===== config.mk =====
export PLATFORM = asap7
export DESIGN_NAME = aes_ctr_counter_gen
export DESIGN_NICKNAME = d
export VERILOG_FILES = /design/src/rtl/aes_ctr_pkg.sv /design/src/rtl/aes_ctr_lane_add.sv /design/src/rtl/aes_ctr_counter_gen.sv
export SDC_FILE = /design/constraint.sdc
export NUM_CORES = 1
export LEC_CHECK = 0
export ABC_AREA = 1
export BUFFER_PORTS_ARGS = -buffer_cell BUFx2_ASAP7_75t_R
export CAP_MARGIN = 20
export CORE_UTILIZATION = 50
export CORNER = BC
export DETAILED_ROUTE_END_ITERATION = 6
export PLACE_DENSITY = 0.81
export SYNTH_ARGS = -nofsm -noshare
export SYNTH_HDL_FRONTEND = slang
export SYNTH_SLANG_ARGS = --single-unit

===== constraint.sdc =====
# times in ps, capacitances in fF
create_clock -name clk -period 315 [get_ports clk]
set_input_delay 15.75 -clock clk [delete_from_list [all_inputs] [get_ports clk]]
set_output_delay 15.75 -clock clk [all_outputs]
set_load 10 [all_outputs]

===== src/rtl/aes_ctr_pkg.sv =====
// Shared types for the AES-CTR counter-block generator.
// Block width, block type and FSM state encoding.
package aes_ctr_pkg;

  localparam int AES_BLOCK_W = 128;

  typedef logic [AES_BLOCK_W-1:0] aes_block_t;

  typedef enum logic [1:0] {
    IDLE,
    RUN,
    DONE
  } ctr_state_e;

endpackage


===== src/rtl/aes_ctr_lane_add.sv =====
// One lane of the counter fan-out: base plus a fixed lane offset.
// wrap_o marks a lane that lands on zero; the top masks a message's first block.
module aes_ctr_lane_add #(
  parameter int CTR_W = 128,
  parameter int OFF   = 0
) (
  input  logic [CTR_W-1:0] base_i,
  output logic [CTR_W-1:0] sum_o,
  output logic             wrap_o
);

  assign sum_o  = base_i + CTR_W'(OFF);
  assign wrap_o = (sum_o == '0);

endmodule


===== src/rtl/aes_ctr_counter_gen.sv =====
// AES-CTR counter-block stream: LANES blocks per beat, registered AXI-stream out.
// Tracks block count for tkeep/tlast and a sticky low-field wrap flag.
module aes_ctr_counter_gen
  import aes_ctr_pkg::*;
#(
  parameter int LANES = 1,
  parameter int CTR_W = 128,
  parameter int LEN_W = 32
) (
  input  logic                         clk,
  input  logic                         rst,
  input  logic                         start,
  input  logic                         abort,
  input  aes_block_t                   input_iv,
  input  logic [LEN_W-1:0]             num_blocks,
  output logic                         busy,
  output logic                         done,
  output logic                         ctr_wrapped,
  input  logic                         m_axis_tready,
  output logic                         m_axis_tvalid,
  output logic                         m_axis_tlast,
  output logic [LANES-1:0]             m_axis_tkeep,
  output logic [AES_BLOCK_W*LANES-1:0] m_axis_tdata
);

  ctr_state_e state_q, state_d;
  aes_block_t iv_q, iv_d;
  logic [CTR_W-1:0] base_q, base_d;
  logic [LEN_W-1:0] rem_q, rem_d;
  logic wrapped_q, wrapped_d;
  logic valid_q, valid_d;
  logic last_q, last_d;
  logic [LANES-1:0] keep_q, keep_d;
  logic [LANES-1:0] wrap_q, wrap_d;
  logic [AES_BLOCK_W*LANES-1:0] data_q, data_d;

  logic [CTR_W-1:0] sum_w [LANES];
  logic [LANES-1:0] zero_w;
  logic             hs;
  aes_block_t       lane;

  // Lanes are computed from next-state base so the output stage is a register
  for (genvar g = 0; g < LANES; g++) begin : g_lane
    aes_ctr_lane_add #(
      .CTR_W (CTR_W),
      .OFF   (g)
    ) u_add (
      .base_i (base_d),
      .sum_o  (sum_w[g]),
      .wrap_o (zero_w[g])
    );
  end

  assign hs = valid_q & m_axis_tready;

  always_comb begin
    state_d   = state_q;
    iv_d      = iv_q;
    base_d    = base_q;
    rem_d     = rem_q;
    wrapped_d = wrapped_q;
    case (state_q)
      IDLE: begin
        if (start && !abort) begin
          iv_d      = input_iv;
          base_d    = input_iv[CTR_W-1:0];
          rem_d     = num_blocks;
          wrapped_d = 1'b0;
          state_d   = (num_blocks == '0) ? DONE : RUN;
        end
      end
      RUN: begin
        if (abort) begin
          state_d = IDLE;
        end else if (hs) begin
          base_d = base_q + CTR_W'(LANES);
          rem_d  = (rem_q <= LEN_W'(LANES)) ? '0
                 : rem_q - LEN_W'(LANES);
          if (|(wrap_q & keep_q)) wrapped_d = 1'b1;
          if (last_q) state_d = DONE;
        end
      end
      DONE:    state_d = IDLE;
      default: state_d = IDLE;
    endcase

    valid_d = (state_d == RUN);
    last_d  = valid_d && (rem_d <= LEN_W'(LANES));
    data_d  = '0;
    keep_d  = '0;
    wrap_d  = '0;
    lane    = '0;
    for (int i = 0; i < LANES; i++) begin
      lane = iv_d;
      lane[CTR_W-1:0] = sum_w[i];
      if (valid_d) data_d[i*AES_BLOCK_W +: AES_BLOCK_W] = lane;
      keep_d[i] = valid_d && (rem_d > LEN_W'(i));
      // The very first block of a message has no predecessor to wrap from
      wrap_d[i] = valid_d && zero_w[i]
                && !(i == 0 && state_q == IDLE);
    end
  end

  always_ff @(posedge clk) begin
    if (rst) begin
      state_q   <= IDLE;
      iv_q      <= '0;
      base_q    <= '0;
      rem_q     <= '0;
      wrapped_q <= 1'b0;
      valid_q   <= 1'b0;
      last_q    <= 1'b0;
      keep_q    <= '0;
      wrap_q    <= '0;
      data_q    <= '0;
    end else begin
      state_q   <= state_d;
      iv_q      <= iv_d;
      base_q    <= base_d;
      rem_q     <= rem_d;
      wrapped_q <= wrapped_d;
      valid_q   <= valid_d;
      last_q    <= last_d;
      keep_q    <= keep_d;
      wrap_q    <= wrap_d;
      data_q    <= data_d;
    end
  end

  assign busy          = (state_q != IDLE);
  assign done          = (state_q == DONE);
  assign ctr_wrapped   = wrapped_q;
  assign m_axis_tvalid = valid_q;
  assign m_axis_tlast  = last_q;
  assign m_axis_tkeep  = keep_q;
  assign m_axis_tdata  = data_q;

endmodule


===== asap7_excerpts/config.mk =====
# From asap7/config.mk (excerpt)
# A value set with ?= is a default, which the design's own settings replace.
export DONT_USE_CELLS          = *x1p*_ASAP7* *xp*_ASAP7*
export DONT_USE_CELLS          += SDF* ICG*
export IO_PLACER_H             ?= M4
export IO_PLACER_V             ?= M5
export PLACE_DENSITY ?= 0.60
export MIN_ROUTING_LAYER       ?= M2
export MIN_CLK_ROUTING_LAYER   ?= M4
export MAX_ROUTING_LAYER       ?= M7

===== asap7_excerpts/tech.lef =====
# From asap7/lef/asap7_tech_1x_201209.lef (excerpt)
LAYER M2
  TYPE ROUTING ;
  DIRECTION HORIZONTAL ;
  WIDTH 0.018 ;
  PITCH 0.045 0.036 ;
END M2
LAYER M3
  TYPE ROUTING ;
  DIRECTION VERTICAL ;
  PITCH 0.036 ;
  WIDTH 0.018 ;
END M3
LAYER M4
  TYPE ROUTING ;
  DIRECTION HORIZONTAL ;
  PITCH 0.048 ;
  WIDTH 0.024 ;
END M4
LAYER M5
  TYPE ROUTING ;
  DIRECTION VERTICAL ;
  PITCH 0.048 ;
  WIDTH 0.024 ;
END M5
LAYER M6
  TYPE ROUTING ;
  DIRECTION HORIZONTAL ;
  PITCH 0.064 ;
  WIDTH 0.032 ;
END M6
LAYER M7
  TYPE ROUTING ;
  DIRECTION VERTICAL ;
  PITCH 0.064 ;
  WIDTH 0.032 ;
  TYPE ROUTING ;
  DIRECTION VERTICAL ;
END M7
# From asap7/lef/asap7sc7p5t_28_R_1x_220121a.lef (excerpt)
SITE asap7sc7p5t
  CLASS CORE ;
  SIZE 0.054 BY 0.270 ;
END asap7sc7p5t

===== asap7_excerpts/setRC.tcl =====
# From asap7/setRC.tcl (excerpt)
# kohm/um and fF/um, for estimates until the routed wires are extracted.
set_layer_rc -layer M2 -resistance 4.62311E-02 -capacitance 1.84542E-01
set_layer_rc -layer M3 -resistance 3.63251E-02 -capacitance 1.53955E-01
set_layer_rc -layer M4 -resistance 2.03083E-02 -capacitance 1.89434E-01
set_layer_rc -layer M5 -resistance 1.93005E-02 -capacitance 1.71593E-01
set_layer_rc -layer M6 -resistance 1.18619E-02 -capacitance 1.76146E-01
set_layer_rc -layer M7 -resistance 1.25311E-02 -capacitance 1.47030E-01
set_wire_rc -signal -resistance 3.23151E-02 -capacitance 1.73323E-01
set_wire_rc -clock -resistance 5.13971E-02 -capacitance 1.44549E-01

===== asap7_excerpts/cells.lib =====
/* Parts of the Liberty data used for synthesis and timing (excerpt, values as in the source). It
   holds, for a selection of cell families, the type with the most instances after synthesis of run
   1. It also covers part of the worst setup path after synthesis of run 1. Some of that path's arcs
   have their delay table, in full. Further tables are examples, with their first few index points
   only. Units and nominal conditions, the same in each file, are given once. Everything else is
   left out. */
/* asap7/lib/NLDM/asap7sc7p5t_INVBUF_RVT_FF_nldm_220122.lib.gz */
library (asap7sc7p5t_INVBUF_RVT_FF_nldm_211120) {
  delay_model : table_lookup;
  capacitive_load_unit (1,ff);
  leakage_power_unit : "1pW";
  time_unit : "1ps";
  voltage_unit : "1V";
  nom_temperature : 0;
  nom_voltage : 0.77;
  operating_conditions (PVT_0P77V_0C) {
    process : 1;
    temperature : 0;
    voltage : 0.77;
  }
  cell (INVx1_ASAP7_75t_R) {
    area : 0.04374;
    leakage_power () {
      value : 32.6162;
    }
    pin (Y) {
      direction : output;
      function : "!A";
    }
    pin (A) {
      direction : input;
      capacitance : 0.683716;
      rise_capacitance : 0.683678;
      fall_capacitance : 0.683716;
    }
  }
}
/* asap7/lib/NLDM/asap7sc7p5t_SIMPLE_RVT_FF_nldm_211120.lib.gz */
library (asap7sc7p5t_SIMPLE_RVT_FF_nldm_250407) {
  lu_table_template (delay_template_7x7) {
    variable_1 : input_net_transition;
    variable_2 : total_output_net_capacitance;
  }
  power_lut_template (power_template_7x7) {
    variable_1 : input_transition_time;
    variable_2 : total_output_net_capacitance;
  }
  cell (NAND2x1_ASAP7_75t_R) {
    area : 0.08748;
    cell_leakage_power : 73.0228;
    leakage_power () {
      value : 73.0228;
    }
    pin (Y) {
      direction : output;
      function : "(!A) + (!B)";
    }
    pin (A) {
      direction : input;
      capacitance : 1.07898;
      rise_capacitance : 1.07898;
      fall_capacitance : 1.04531;
    }
    pin (B) {
      direction : input;
      capacitance : 1.08055;
      rise_capacitance : 1.07894;
      fall_capacitance : 1.08055;
    }
  }
  cell (NAND2x2_ASAP7_75t_R) {
    area : 0.1458;
    pin (Y) {
      direction : output;
      function : "(!A) + (!B)";
      timing () {
        related_pin : "B";
        timing_sense : negative_unate;
        timing_type : combinational;
        cell_rise (delay_template_7x7) {
          index_1 ("5, 10, 20, 40, 80, 160, 320");
          index_2 ("1.44, 2.88, 5.76, 11.52, 23.04, 46.08, 92.16");
          values ( \
            "6.34255, 8.44249, 12.4331, 20.1678, 35.4578, 65.9191, 126.773", \
            "7.92297, 10.0419, 14.0515, 21.8378, 37.182, 67.673, 128.519", \
            "10.1703, 12.9648, 17.418, 25.23, 40.6147, 71.1516, 132.055", \
            "13.4707, 17.103, 22.9483, 32.1045, 47.5638, 78.1597, 139.102", \
            "18.4065, 23.1983, 30.8732, 42.9056, 61.3501, 92.3147, 153.208", \
            "26.0384, 32.2279, 42.4121, 58.3301, 82.613, 119.963, 181.664", \
            "38.362, 46.5426, 59.8287, 80.7345, 113.105, 162.384, 237.035" \
          );
        }
      }
    }
    pin (A) {
      direction : input;
      capacitance : 2.09909;
      rise_capacitance : 2.09909;
      fall_capacitance : 2.03619;
    }
    pin (B) {
      direction : input;
      capacitance : 2.22176;
      rise_capacitance : 2.21795;
      fall_capacitance : 2.22176;
    }
  }
  cell (NOR2x1_ASAP7_75t_R) {
    area : 0.08748;
    cell_leakage_power : 45.8729;
    leakage_power () {
      value : 45.8729;
    }
    pin (Y) {
      direction : output;
      function : "(!A * !B)";
      timing () {
        related_pin : "A";
        timing_sense : negative_unate;
        timing_type : combinational;
        cell_fall (delay_template_7x7) {
          index_1 ("5, 10, 20, 40, 80, 160, 320");
          index_2 ("0.72, 1.44, 2.88, 5.76, 11.52, 23.04, 46.08");
          values ( \
            "6.96654, 8.75091, 12.1944, 18.948, 32.341, 59.0431, 112.399", \
            "8.47459, 10.2766, 13.7406, 20.5226, 33.9263, 60.629, 113.963", \
            "10.7685, 13.0528, 16.8839, 23.7075, 37.1277, 63.8568, 117.242", \
            "13.8616, 16.8677, 21.8466, 29.9675, 43.6113, 70.3589, 123.718", \
            "18.0619, 21.9238, 28.4973, 39.1519, 55.9191, 83.3349, 136.721", \
            "23.8376, 28.8276, 37.3514, 51.4132, 73.4674, 107.691, 162.808", \
            "31.9482, 38.4618, 49.5851, 67.7862, 96.8577, 141.957, 211.3" \
          );
        }
      }
      internal_power () {
        related_pin : "B";
        rise_power (power_template_7x7) {
          index_1 ("5, 10, 20");
          index_2 ("0.72, 1.44, 2.88");
          values ( \
            "0.582777, 0.596245, 0.607077", \
            "0.567803, 0.578972, 0.593691", \
            "0.565157, 0.570824, 0.580211" \
          );
        }
      }
    }
    pin (A) {
      direction : input;
      capacitance : 1.08944;
      rise_capacitance : 1.05275;
      fall_capacitance : 1.08944;
    }
    pin (B) {
      direction : input;
      capacitance : 1.10419;
      rise_capacitance : 1.10419;
      fall_capacitance : 1.10223;
    }
  }
}

After elaboration in Yosys (flattened, before gate mapping)

Index checks and enable logic that the tools add are counted.

$add $sub $neg: 2
$lt $le $gt $ge: 3
Equal/unequal tests: 7
Multiplexer cells: 20
Bitwise gates (word level): 3
Reductions and logical operators: 14

Operator list:

| kind                                                           | number |
|---|---|
| two-way mux 128 bit                                            | 3 |
| one-hot mux 128 bit (2 select lines)                           | 1 |
| adder 128 x 1 -> 128 bit, second input constant                | 1 |
| zero test 128 bit                                              | 1 |
| two-way mux 32 bit                                             | 4 |
| <= comparator 32 x 1 -> 1 bit, second input constant           | 2 |
| one-hot mux 32 bit (2 select lines)                            | 1 |
| greater-than comparator 32 x 1 -> 1 bit, second input constant | 1 |
| zero test 32 bit                                               | 1 |
| subtractor 32 x 1 -> 32 bit, second input constant             | 1 |
| two-way mux 2 bit                                              | 5 |
| inequality test 2 bit, second input constant                   | 4 |
| logical AND 1 bit                                              | 5 |
| AND reduction 5 bit                                            | 1 |
| == test 2 x 1 -> 1 bit, second input constant                  | 2 |
| two-way mux 1 bit                                              | 4 |
| one-hot mux 2 bit (2 select lines)                             | 1 |
| nonzero test 2 bit                                             | 2 |
| bitwise AND 1 bit                                              | 2 |
| == test 2 bit, second input constant                           | 1 |
| zero test 1 bit                                                | 2 |
| zero test 2 bit                                                | 1 |
| one-hot mux 1 bit (2 select lines)                             | 1 |
| OR reduction 2 bit                                             | 1 |
| inverter 1 bit                                                 | 1 |

Register bits after elaboration: 295
Bits of input ports: 165
Output and inout bits: 134

Longest topological paths before layout

Gate-level depths: netlist of run 1.

Word-level depth: 7
Gate-level depth with buffers: 19

Modules after synthesis

Synthesis of run 1 repeated with hierarchy kept, for this count alone.

Cells, all modules: 2681
Area total of the unflattened synthesis: 302.768 um^2

Modules (own cells, without submodules):

| module              | instances | cells an instance | area an instance (um^2) | seq. area each (um^2) |
|---|---|---|---|---|
| aes_ctr_counter_gen | 1         | 2426              | 282.269                 | 85.730 |
| aes_ctr_lane_add    | 1         | 255               | 20.499                  | 0.000 |

Worst setup path after synthesis of run 1

OpenSTA, ideal clock, no wires.

Path type: reg-to-reg
Start: register base_q[0]
End: register wrap_q
Library setup time: 11.0 ps
Arrival: 291.0 ps
Slack: 13.0 ps
Cell stages (with the launch flop): 19
Path buffers: 1
Cell sequence: DFFHQNx1 > BUFx6f > NOR2x2 > NAND2x2 > NOR2x2 > NAND2x2 > NOR2x2 > NAND2x2 > NOR2x1 > XOR2x2 > AOI21x1 > NAND2x1 > NOR2x1 > NAND2x1 > NOR2x1 > NAND2x1 > NOR2x1 > NAND2x1 > NOR2x1

Longest elaborated chain between the ends: 7
Elaborated cells on any way between the ends: 8
Those cells by class: 1 x add/sub; 4 x mux; 3 x reduce/logical

RTL lines:

| element                                | line                       | source |
|---|---|---|
| from (decl)                            | aes_ctr_counter_gen.sv:28  | `logic [CTR_W-1:0] base_q, base_d;` |
| from (signal assigned)                 | aes_ctr_counter_gen.sv:119 | `base_q <= base_d;` |
| adder 128 x 1 -> 128 bit               | aes_ctr_counter_gen.sv:76  | `base_d = base_q + CTR_W'(LANES);` |
| two-way mux 128 bit                    | aes_ctr_counter_gen.sv:75  | `end else if (hs) begin` |
| two-way mux 128 bit                    | aes_ctr_counter_gen.sv:73  | `if (abort) begin` |
| one-hot mux 128 bit (2 select lines) * | aes_ctr_counter_gen.sv:62  | `case (state_q)` |
| zero test 128 bit *                    | aes_ctr_lane_add.sv:13     | `assign wrap_o = (sum_o == '0);` |
| logical AND 1 bit *                    | aes_ctr_counter_gen.sv:99  | `wrap_d[i] = valid_d && zero_w[i]` |
| logical AND 1 bit *                    | aes_ctr_counter_gen.sv:100 | `&& !(i == 0 && state_q == IDLE);` |
| to (signal assigned)                   | aes_ctr_counter_gen.sv:125 | `wrap_q <= wrap_d;` |
| to (decl)                              | aes_ctr_counter_gen.sv:34  | `logic [LANES-1:0] wrap_q, wrap_d;` |

Mark *: on every way between the ends. The rest lies on a longest branch, timed or not.
A chain may end at the register's enable or synchronous reset.

Worst setup path after layout of run 1

Start: register base_q[25]
End: register wrap_q

Same word-level chain as after synthesis.

Cells and area after synthesis of run 1, for the excerpt's cell types

Cells by type:

| library cell                  | number | area of all instances (um^2) |
|---|---|---|
| NOR2x1                        | 579    | 50.651 |
| INVx1                         | 392    | 17.146 |
| NAND2x1                       | 388    | 33.942 |
| NAND2x2                       | 8      | 1.166 |
| types not in the excerpt (30) | 1364   | 205.680 |
| total                         | 2731   | 308.586 |

Worst setup path after synthesis of run 1, arc by arc

OpenSTA, ideal clock, no wires.

Path type: reg-to-reg
Launch clock arrival: 0.0 ps

Arcs:

| library cell | pins      | edge in and out | slew at the input (ps) | load (fF) | cell delay (ps) |
|---|---|---|---|---|---|
| DFFHQNx1     | CLK -> QN | rise -> rise    | 0.0                    | 1.33      | 35.1 |
| BUFx6f       | A -> Y    | rise -> rise    | 16.7                   | 7.82      | 17.2 |
| NOR2x2       | A -> Y    | rise -> fall    | 11.4                   | 7.23      | 15.9 |
| NAND2x2      | A -> Y    | fall -> rise    | 22.8                   | 11.00     | 26.8 |
| NOR2x2       | B -> Y    | rise -> fall    | 39.8                   | 5.92      | 20.3 |
| NAND2x2      | A -> Y    | fall -> rise    | 24.1                   | 6.00      | 20.4 |
| NOR2x2       | B -> Y    | rise -> fall    | 25.9                   | 5.64      | 16.9 |
| NAND2x2      | B -> Y    | fall -> rise    | 25.0                   | 3.98      | 15.8 |
| NOR2x1       | B -> Y    | rise -> fall    | 19.2                   | 1.00      | 9.7 |
| XOR2x2       | A -> Y    | fall -> rise    | 13.0                   | 1.09      | 25.1 |
| AOI21x1      | A2 -> Y   | rise -> fall    | 8.1                    | 3.29      | 11.9 |
| NAND2x1      | B -> Y    | fall -> rise    | 20.7                   | 1.05      | 11.5 |
| NOR2x1       | A -> Y    | rise -> fall    | 14.6                   | 1.08      | 10.5 |
| NAND2x1      | B -> Y    | fall -> rise    | 11.5                   | 1.10      | 9.3 |
| NOR2x1       | B -> Y    | rise -> fall    | 12.7                   | 1.08      | 8.6 |
| NAND2x1      | B -> Y    | fall -> rise    | 12.5                   | 1.10      | 9.6 |
| NOR2x1       | B -> Y    | rise -> fall    | 12.8                   | 1.05      | 8.5 |
| NAND2x1      | A -> Y    | fall -> rise    | 10.9                   | 1.10      | 10.7 |
| NOR2x1       | B -> Y    | rise -> fall    | 12.6                   | 0.62      | 7.2 |

Arrival: 291.0 ps
Required time: 304.0 ps
Slack: 13.0 ps

==> key figures, run 1 <==
Run status
  • Status: finished with violations
  • Failing checks: hold timing, setup timing

Worst setup path
  • Crit start category: register
  • Kind of critical path: register to register
  • Worst R2R Path Depth: 18
  • CP Capture Type: register
  • Worst EP arrival: 381 ps
  • Required time of the critical path: 374 ps
  • FF-to-FF Start: base_q[25]
  • Reg2reg setup slack: -7 ps
  • Worst-path maximum fanout: 4
  • Reg2Reg Capture Point: wrap_q

Flow run
  • Max-cap violations: 0

Clock tree
  • Num CTS Buffers: 17
  • Worst skew pair latency: 69 ps
  • TritonCTS clock tree: built
  • Clock-pin slew on the worst setup and hold paths: 17 ps
  • CTS sink cnt: 294
  • CTS max path bufs: 3
  • H-Tree Depth: 1
  • Root Driver: BUFx8

Timing
  • Final setup fails: 1
  • WHS: -0.187 ps
  • Final Max Slew Viols: 0
  • Least-Margin Pin Slew: 244 ps
  • Final worst slack: -7.22 ps
  • Setup tns final: -7.22 ps
  • RSZ-0062 raised after global routing: true
  • Fin crit period: 322 ps
  • Slew margin rel.: 0.238
  • Final period util: 1.02
  • Final Hold Viols: 1
  • Setup Skew: 7.65 ps
  • Fmax: 3100 MHz

Final layout
  • Share of layout cells above drive strength 1: 0.348
  • Area Growth Syn to Fin: 22.6%
  • Util after Layout: 0.621
  • Ant diodes: 0
  • Commonest non-fill, non-tap cell in the layout: BUFx2
  • Fill count: 3,027
  • Layout Nets: 3,627
  • Most frequent cells in the layout: 604 x BUFx2, 573 x NOR2x1, 387 x INVx1
  • Layout Cells excl Fill: 3,653

Floorplanning
  • Starting Density: 0.507
  • Die W: 26.8 microns
  • Total die area: 720 sq um
  • Core area: 609 sq um
  • Die height: 26.8 microns
  • Ports: 299
  • FP Rows: 91

Synthesis
  • Sequential area share after synthesis: 0.278
  • Post-synth ARST share: 0
  • Syn Area/Cell: 0.113 sq um
  • Unique masters post-synth: 34
  • Mapped cell area: 309 sq um
  • Dominant synthesized flop cell: DFFHQNx1
  • FF+latch count, synth: 294
  • Post-Synthesis Cells: 2,731
  • Yosys warns: 1
  • Synth Net Count: 2,896

Place
  • IO Port Bufs: 298
  • Hpwl dp: 7.27 mm
  • Pre-CTS setup slack: -10.4 ps
  • Gpl congestion: 0.682
  • Post-Place Cells: 3,265

Route
  • Final WL: 9.31 mm
  • Routed len/inst: 2.55 microns
  • Drt pass-1 iters: 4
  • Vias: 26.8k
  • Routed Antenna Nets: 0
  • Wl on M2: 3.07 mm
  • Starting DRT DRC Count: 519
  • Vias per cell: 7.35
  • M3 WL: 4.54 mm
  • # DRC: 0
  • M4 Wirelength: 1.29 mm

Hold path
  • Path category of the worst min-delay check: primary input to register
  • Min-Delay Path Depth: 7
  • Hold Crit Start: input_iv[103]
  • Hold EP: base_q[103]

Pwr
  • Worst IR drop on VDD: 4.97 mV
  • PwrDens: 9300 nW/um^2
  • Final total power: 3.52 mW
  • Leak: 240 nW

Global route
  • First-pass GRT wire length: 13.7 mm
  • GR Overflow Total: 0
  • Maximum number of pins on one net before global-route repair: 88
  • Vias in the first global route: 24.9k
  • Total track usage: 0.149
cell families (layout without fill, tap and decap cells):
logic type,after synthesis,in the layout,synth area share
simple gates,1439,1439,0.438
flops,294,294,0.278
compound gates,434,434,0.169
buf+inv,505,1245,0.0846
xor+xnor,59,59,0.0307
cells in the mapped netlist (all sizes together), types with 59 or more instances:
cell type	n	area, sq um
AOI22	74	10.8
NAND3	65	10.4
AOI21	129	15.0
INV	397	17.5
DFFHQN	294	85.7
OAI21	120	14.0
AO32	67	7.81
AND3	75	6.56
AND2	214	18.8
BUF	108	8.60
NOR2	592	52.5
XOR2	59	9.48
NAND2	396	35.1
sequential cells by signal, summed over array words and instances (netlist names):
| register | count |
|---|---|
| base_q | 128 |
| ctr_wrapped | 1 |
| m_axis_tdata | 128 |
| m_axis_tkeep | 1 |
| m_axis_tlast | 1 |
| rem_q | 32 |
| state_q | 2 |
| wrap_q | 1 |
final cells by class:
class | count | area [sq um] | share of cell area
multi-input cells | 1932 | 198 | 0.523
flip-flops and latches | 294 | 85.9 | 0.227
repair buffers | 820 | 64.4 | 0.170
inverters | 397 | 17.6 | 0.0465
clock buffers | 21 | 5.88 | 0.0155
well taps | 182 | 5.31 | 0.0140
clock inverters | 7 | 1.33 | 0.00351
timing repair:
action	in CTS	in global routing
hold buffers	305	1
pin swaps	11	58
setup endpoints to repair	1	3
endpoints found under the hold margin	286	1
setup buffers	8	46
gates resized for setup	5	26
how the worst max path moves through the flow:
stage,end,startpoint,slack (ps),cells past startpoint
after global placement,wrap_q,base_q[7],-8,17
after CTS,wrap_q,base_q[26],1,16
after detailed placement,wrap_q,base_q[2],-10,17
after floorplan,wrap_q,base_q[0],13,18
after global routing,wrap_q,base_q[25],-9,18
final,wrap_q,base_q[25],-7,18
per-layer routing:
layer,vias to the layer above,track usage,share of wire
M7,-,0.00108,0.00075
M6,2,0,0.00032
M5,8,0.0390,0.043
M4,364,0.0375,0.14
M3,2344,0.311,0.49
M2,14000,0.333,0.33
M1,10100,-,-
worst max-delay path, stage by stage, from the launching register on:
cell and delay (ps):
DFFHQNx1 47, NOR2x1 15, NAND2x1 21, NOR2x1 20, BUFx3 19, NAND2x2 15
NOR2x2 15, NAND2x1 12, NOR2x1 16, NAND2x1 17, BUFx3 15, AOI21x1 8
AOI21x1 18, NAND3x1 13, NOR2x1 17, NAND2x1 9, NOR2x1 10, NAND2x1 8
NOR2x1 8
metrics by stage:
| stage | hold WS, ps | cell area, sq um |
|---|---|---|
| after global routing | 0.456 | 378 |
| after global placement | 44.5 | 343 |
| final | -0.187 | 378 |
| after detailed placement | 46.8 | 343 |
| after CTS | 0.00238 | 373 |
| after floorplan | 29.7 | 309 |
report_power, final:
| group | switching (mW) | total [mW] | leakage, nW | internal [mW] |
|---|---|---|---|---|
| clock network | 0.545 | 1.09 | 6.40 | 0.543 |
| logic | 0.519 | 0.889 | 185 | 0.369 |
| registers | 0.0602 | 1.54 | 48.8 | 1.48 |
| total | 1.12 | 3.52 | 240 | 2.39 |
No activity file was read; power rests on OpenSTA's default activity.
==> inputs of run 2 (changes only) <==
Settings changed: HOLD_SLACK_MARGIN from default to 2.0, SETUP_SLACK_MARGIN from default to 15.0.
==> key figures, run 2 (synthesis gave the netlist of run 1 again) <==
Route
  • Starting DRT DRC Count: 493 (-5.0%)
  • Drt pass-1 iters: 6 (+2)
  • Final WL: 9.40 mm (+0.97%)
  • Vias per cell: 7.30 (-0.70%)
  • Vias: 27.1k (+1.1%)
  • Routed Antenna Nets: 0 (unchanged)
  • Routed len/inst: 2.53 microns (-0.83%)
  • # DRC: 0 (unchanged)

Timing
  • Least-Margin Pin Slew: 273 ps (+29.0 ps)
  • Fmax: 3140 MHz (+1.2%)
  • Final setup fails: 1 (unchanged)
  • Final Hold Viols: 0 (-1)
  • RSZ-0062 raised after global routing: true
  • Final period util: 1.01 (-0.0126)
  • Final worst slack: -3.25 ps (+3.97 ps)
  • Final Max Slew Viols: 0 (unchanged)
  • Slew margin rel.: 0.147 (-0.0905)
  • Setup Skew: 10.0 ps (+2.38 ps)
  • Fin crit period: 318 ps (-3.97 ps)

Global route
  • Total track usage: 0.153 (+0.00344)
  • GR Overflow Total: 0 (unchanged)
  • Maximum number of pins on one net before global-route repair: 88 (unchanged)
  • First-pass GRT wire length: 14.0 mm (+2.2%)
  • Vias in the first global route: 25.6k (+3.1%)

Place
  • Hpwl dp: 7.21 mm (-0.84%)
  • Pre-CTS setup slack: -15.2 ps (-4.78 ps)
  • IO Port Bufs: 298 (unchanged)
  • Gpl congestion: 0.660 (-3.2%)

Worst setup path
  • Crit start category: register
  • Critical-path top delay cell: DFFHQNx2
  • FF-to-FF Start: state_q[0]
  • Delay of the slowest cell on the worst path: 53 ps (+6 ps)
  • Kind of critical path: register to register
  • Most common cell on crit path: NAND2x1
  • Cell Chain, Critical Path: NOR3x1 > BUFx6f > NAND2x1 > NOR2x1 > NAND2x1 > AOI21x1 > AOI21x1 > NAND2x1 > NOR2x1 > NAND2x1 > NOR2x1 > NAND2x1 > NOR2x1 > NAND2x1 > NOR2x1 > NAND2x1 > NOR2x1
  • Reg2reg setup slack: -3 ps (+4 ps)
  • Reg2Reg Capture Point: wrap_q
  • CP Capture Type: register
  • Required time of the critical path: 372 ps (-2 ps)
  • Worst R2R Path Depth: 17 (-1)
  • Worst EP arrival: 375 ps (-6 ps)
  • Worst-path maximum fanout: 15 (+11)

Hold path
  • Hold Crit Start: input_iv[12]
  • Hold EP: base_q[12]
  • Min-Delay Path Depth: 6 (-1)
  • Path category of the worst min-delay check: primary input to register

Floorplanning
  • Core area: 609 sq um (unchanged)
  • Total die area: 720 sq um (unchanged)
  • Starting Density: 0.507 (unchanged)
  • Die height: 26.8 microns (unchanged)
  • FP Rows: 91 (unchanged)
  • Ports: 299 (unchanged)
  • Die W: 26.8 microns (unchanged)

Clock tree
  • CTS sink cnt: 294 (unchanged)
  • H-Tree Depth: 1 (unchanged)
  • Root Driver: BUFx8
  • Worst skew pair latency: 72 ps (+3 ps)
  • TritonCTS clock tree: built
  • Num CTS Buffers: 17 (unchanged)
  • Clock-pin slew on the worst setup and hold paths: 17 ps (about the same)
  • CTS max path bufs: 3 (unchanged)

Pwr
  • Worst IR drop on VDD: 5.93 mV (+19%)
  • Final total power: 3.57 mW (+1.4%)
  • PwrDens: 9290 nW/um^2 (-0.18%)
  • Leak: 247 nW (+2.8%)

Final layout
  • Layout Nets: 3,693 (+1.8%)
  • Area of the multi-input gates: 198 sq um (+0.24%)
  • Area Growth Syn to Fin: 24.6%
  • Fill count: 2,956 (-2.3%)
  • FF+latch area: 86.0 sq um (about the same)
  • Most frequent cells in the layout: 647 x BUFx2, 568 x NOR2x1, 384 x INVx1
  • Share of layout cells above drive strength 1: 0.364 (+0.0164)
  • Ant diodes: 0 (unchanged)
  • Commonest non-fill, non-tap cell in the layout: BUFx2

Flow run
  • Max-cap violations: 0 (unchanged)

Run status
  • Failing checks: setup timing
  • Status: finished with violations
-- run 2: power breakdown --
part | leakage, nW | internal, mW | switching (mW) | total, mW
clock network | 6.67 | 0.584 | 0.525 | 1.11
logic | 191 | 0.390 | 0.528 | 0.918
registers | 49.0 | 1.48 | 0.0592 | 1.54
-- run 2: layer usage --
metal	wire, microns	vias up	track usage
M7	0	-	0
M1	-	10200	-
M4	1360	383	0.0488
M2	3040	14200	0.332
M5	498	4	0.0485
M3	4500	2347	0.312
M6	4	0	0
-- run 2: worst max path at each step --
stage	startpoint	end	slack [ps]	cells after the start
2_1_floorplan	base_q[0]	wrap_q	14	18
3_3_place_gp	base_q[33]	wrap_q	-12	17
3_5_place_dp	base_q[33]	wrap_q	-15	17
4_1_cts	base_q[26]	wrap_q	7	15
5_1_grt	base_q[23]	wrap_q	-11	17
6_report	state_q[0]	wrap_q	-3	17
-- run 2: worst max-delay path: cells and delay by family (launching register included) --
family                 cells  cell delay (ps)
AOI/OAI and AO/OA          2               29
buffers and inverters      1               26
DFF                        1               53
and+or+nand+nor           14              192
-- run 2: final cells by class --
type	count	area share
Clock inverter	4	0.00152
Sequential cell	294	0.224
Multi-Input combinational cell	1932	0.516
Tap cell	182	0.0138
Inverter	397	0.0459
Clock buffer	24	0.0168
Timing Repair Buffer	886	0.182
-- run 2: repair_timing --
action | CTS | global route
hold endpoints to repair | 287 | 0
setup buffers | 50 | 9
hold buffers | 350 | 0
pin swaps | 75 | 9
gates resized for setup | 44 | 7
endpoints found under the setup margin | 1 | 5
-- run 2: stage by stage --
stage	hold WS (ps)	instance area (sq um)	std cells	setup TNS (ps)	utilization
6_report	3.01	384	3719	-3.25	0.631
3_5_place_dp	46.7	344	3282	-15.2	0.566
2_1_floorplan	29.7	309	2731	0	-
5_1_grt	2.57	384	3719	-10.7	0.631
3_3_place_gp	45.5	344	3282	-12.0	0.566
4_1_cts	2.06	383	3710	0	0.629
==> inputs of run 3 (changes only) <==
Settings changed: CORE_ASPECT_RATIO from default to 1.2.
==> key figures, run 3 (synthesis gave the netlist of run 1 again) <==
Run status
  • Status: finished, final reports clean

Timing
  • RSZ-0062 raised after global routing: true
  • Least-Margin Pin Slew: 224 ps (-48.5 ps)
  • Slew margin rel.: 0.299 (+0.152)
  • Final Hold Viols: 0 (unchanged)
  • Fin crit period: 311 ps (-7.59 ps)
  • Setup tns final: 0 ps (+3.25 ps)
  • Final period util: 0.986 (-0.0241)
  • Final setup fails: 0 (-1)
  • Final Max Slew Viols: 0 (unchanged)
  • Setup Skew: 8.72 ps (-1.32 ps)
  • Fmax: 3220 MHz (+2.4%)

Final layout
  • Layout Nets: 3,692 (-0.027%)
  • Layout Cells excl Fill: 3,735 (+0.43%)
  • Most frequent cells in the layout: 649 x BUFx2, 565 x NOR2x1, 384 x INVx1
  • Util after Layout: 0.631 (about the same)
  • Area Growth Syn to Fin: 24.9%
  • Final instance area: 385 sq um (+0.27%)
  • Share of layout cells above drive strength 1: 0.366 (+0.00219)
  • Ant diodes: 0 (unchanged)
  • Commonest non-fill, non-tap cell in the layout: BUFx2
  • Fill count: 3,188 (+7.8%)

Global route
  • M3 Track Usage GR: 0.322 (+0.0102)
  • Total track usage: 0.148 (-0.00421)
  • GRT busiest layer: M3
  • GR Util M2: 0.316 (-0.0164)
  • Maximum number of pins on one net before global-route repair: 88 (unchanged)
  • GR Overflow Total: 0 (unchanged)
  • Vias in the first global route: 24.7k (-3.4%)
  • First-pass GRT wire length: 13.5 mm (-3.8%)
  • M4 GRT Util: 0.0379 (-0.0109)

Place
  • Hpwl dp: 7.11 mm (-1.4%)
  • IO Port Bufs: 298 (unchanged)
  • Placed cell area: 346 sq um (+0.33%)
  • Gpl congestion: 0.659 (-0.26%)
  • Post-Place Cells: 3,301 (+0.58%)

Floorplanning
  • Starting Density: 0.505 (-0.00158)
  • Die height: 29.2 microns (+8.8%)
  • Core area: 611 sq um (+0.31%)
  • Ports: 299 (unchanged)
  • Total die area: 721 sq um (about the same)
  • FP Rows: 100 (+9.9%)
  • Die W: 24.7 microns (-8.1%)

Worst setup path
  • CP Capture Type: register
  • Reg2reg setup slack: 4 ps (+8 ps)
  • Worst EP arrival: 377 ps (+2 ps)
  • Required time of the critical path: 382 ps (+10 ps)
  • Kind of critical path: register to register
  • Worst-path maximum fanout: 4 (-11)
  • Crit start category: register

Route
  • Vias: 26.7k (-1.7%)
  • Drt pass-1 iters: 4 (-2)
  • Vias per cell: 7.15 (-2.1%)
  • # DRC: 0 (unchanged)
  • Routed len/inst: 2.45 microns (-3.0%)
  • Routed Antenna Nets: 0 (unchanged)
  • Starting DRT DRC Count: 516 (+4.7%)
  • Final WL: 9.16 mm (-2.6%)

Pwr
  • PwrDens: 9160 nW/um^2 (-1.3%)
  • Worst IR drop on VDD: 5.53 mV (-6.9%)
  • Final total power: 3.53 mW (-1.1%)
  • Leak: 247 nW (about the same)

Clock tree
  • Worst skew pair latency: 69 ps (-3 ps)
  • Root Driver: BUFx8
  • CTS sink cnt: 294 (unchanged)
  • Num CTS Buffers: 17 (unchanged)
  • CTS max path bufs: 3 (unchanged)
  • TritonCTS clock tree: built
  • Clock-pin slew on the worst setup and hold paths: 16 ps (about the same)
  • H-Tree Depth: 1 (unchanged)

Hold path
  • Path category of the worst min-delay check: primary input to register

Flow run
  • Max-cap violations: 0 (unchanged)
## run 3: final cells by class
cell class,count,area [sq um],area share
multi-input combinational,1932,199,0.515
sequential,294,86.0,0.223
timing repair buffer,885,70.4,0.183
inverter,397,17.7,0.0458
clock buffer,21,5.83,0.0151
tap,200,5.83,0.0151
clock inverter,6,1.05,0.00272
## run 3: per-layer routing
metal / wire length [microns] / up-vias
M1: - / 10200
M2: 2930 / 14000
M3: 4620 / 2176
M4: 1200 / 322
M5: 405 / 6
M6: 2 / 2
M7: 1 / -
## run 3: worst paths after layout
path,from,to,cells after the start
worst max-delay path,base_q[8],wrap_q,18
worst min-delay path,input_iv[71],m_axis_tdata[71],6
worst max register to register,base_q[8],wrap_q,18
worst min register to register,rem_q[31],rem_q[31],3
## run 3: timing repair
action / 4_1_cts / 5_1_grt
gates resized for setup: 50 / 11
endpoints found under the setup margin: 1 / 3
hold endpoints to repair: 289 / 10
pin swaps: 66 / 22
hold buffers: 340 / 10
setup buffers: 47 / 10
## run 3: worst max-delay path, cell delays in order (launching register included)
cell	delay [ps]
DFFHQNx1	43
BUFx3	17
NOR2x1	12
NAND2x1	20
NOR2x1	19
NAND2x2	14
NOR2x2	16
NAND2x2	20
INVx3	14
NAND3x1	16
AOI21x1	17
NAND2x1	15
NOR2x1	11
NAND2x1	17
NOR2x1	12
NAND2x1	11
NOR2x1	10
NAND2x1	11
NOR2x1	8
## run 3: report_power, final
group / internal, mW / switching (mW) / total [mW]
Clock: 0.537 / 0.536 / 1.07
Combinational: 0.392 / 0.524 / 0.916
Sequential: 1.48 / 0.0599 / 1.54
## run 3: per-stage QoR
| stage | worst slack, ps | hold slack [ps] |
|---|---|---|
| finish | 4.34 | 1.82 |
| global placement | -2.05 | 46.9 |
| detailed placement | -2.81 | 47.2 |
| CTS | 14.9 | 2.10 |
| floorplan | 14.0 | 29.7 |
| global route | 2.76 | 2.08 |
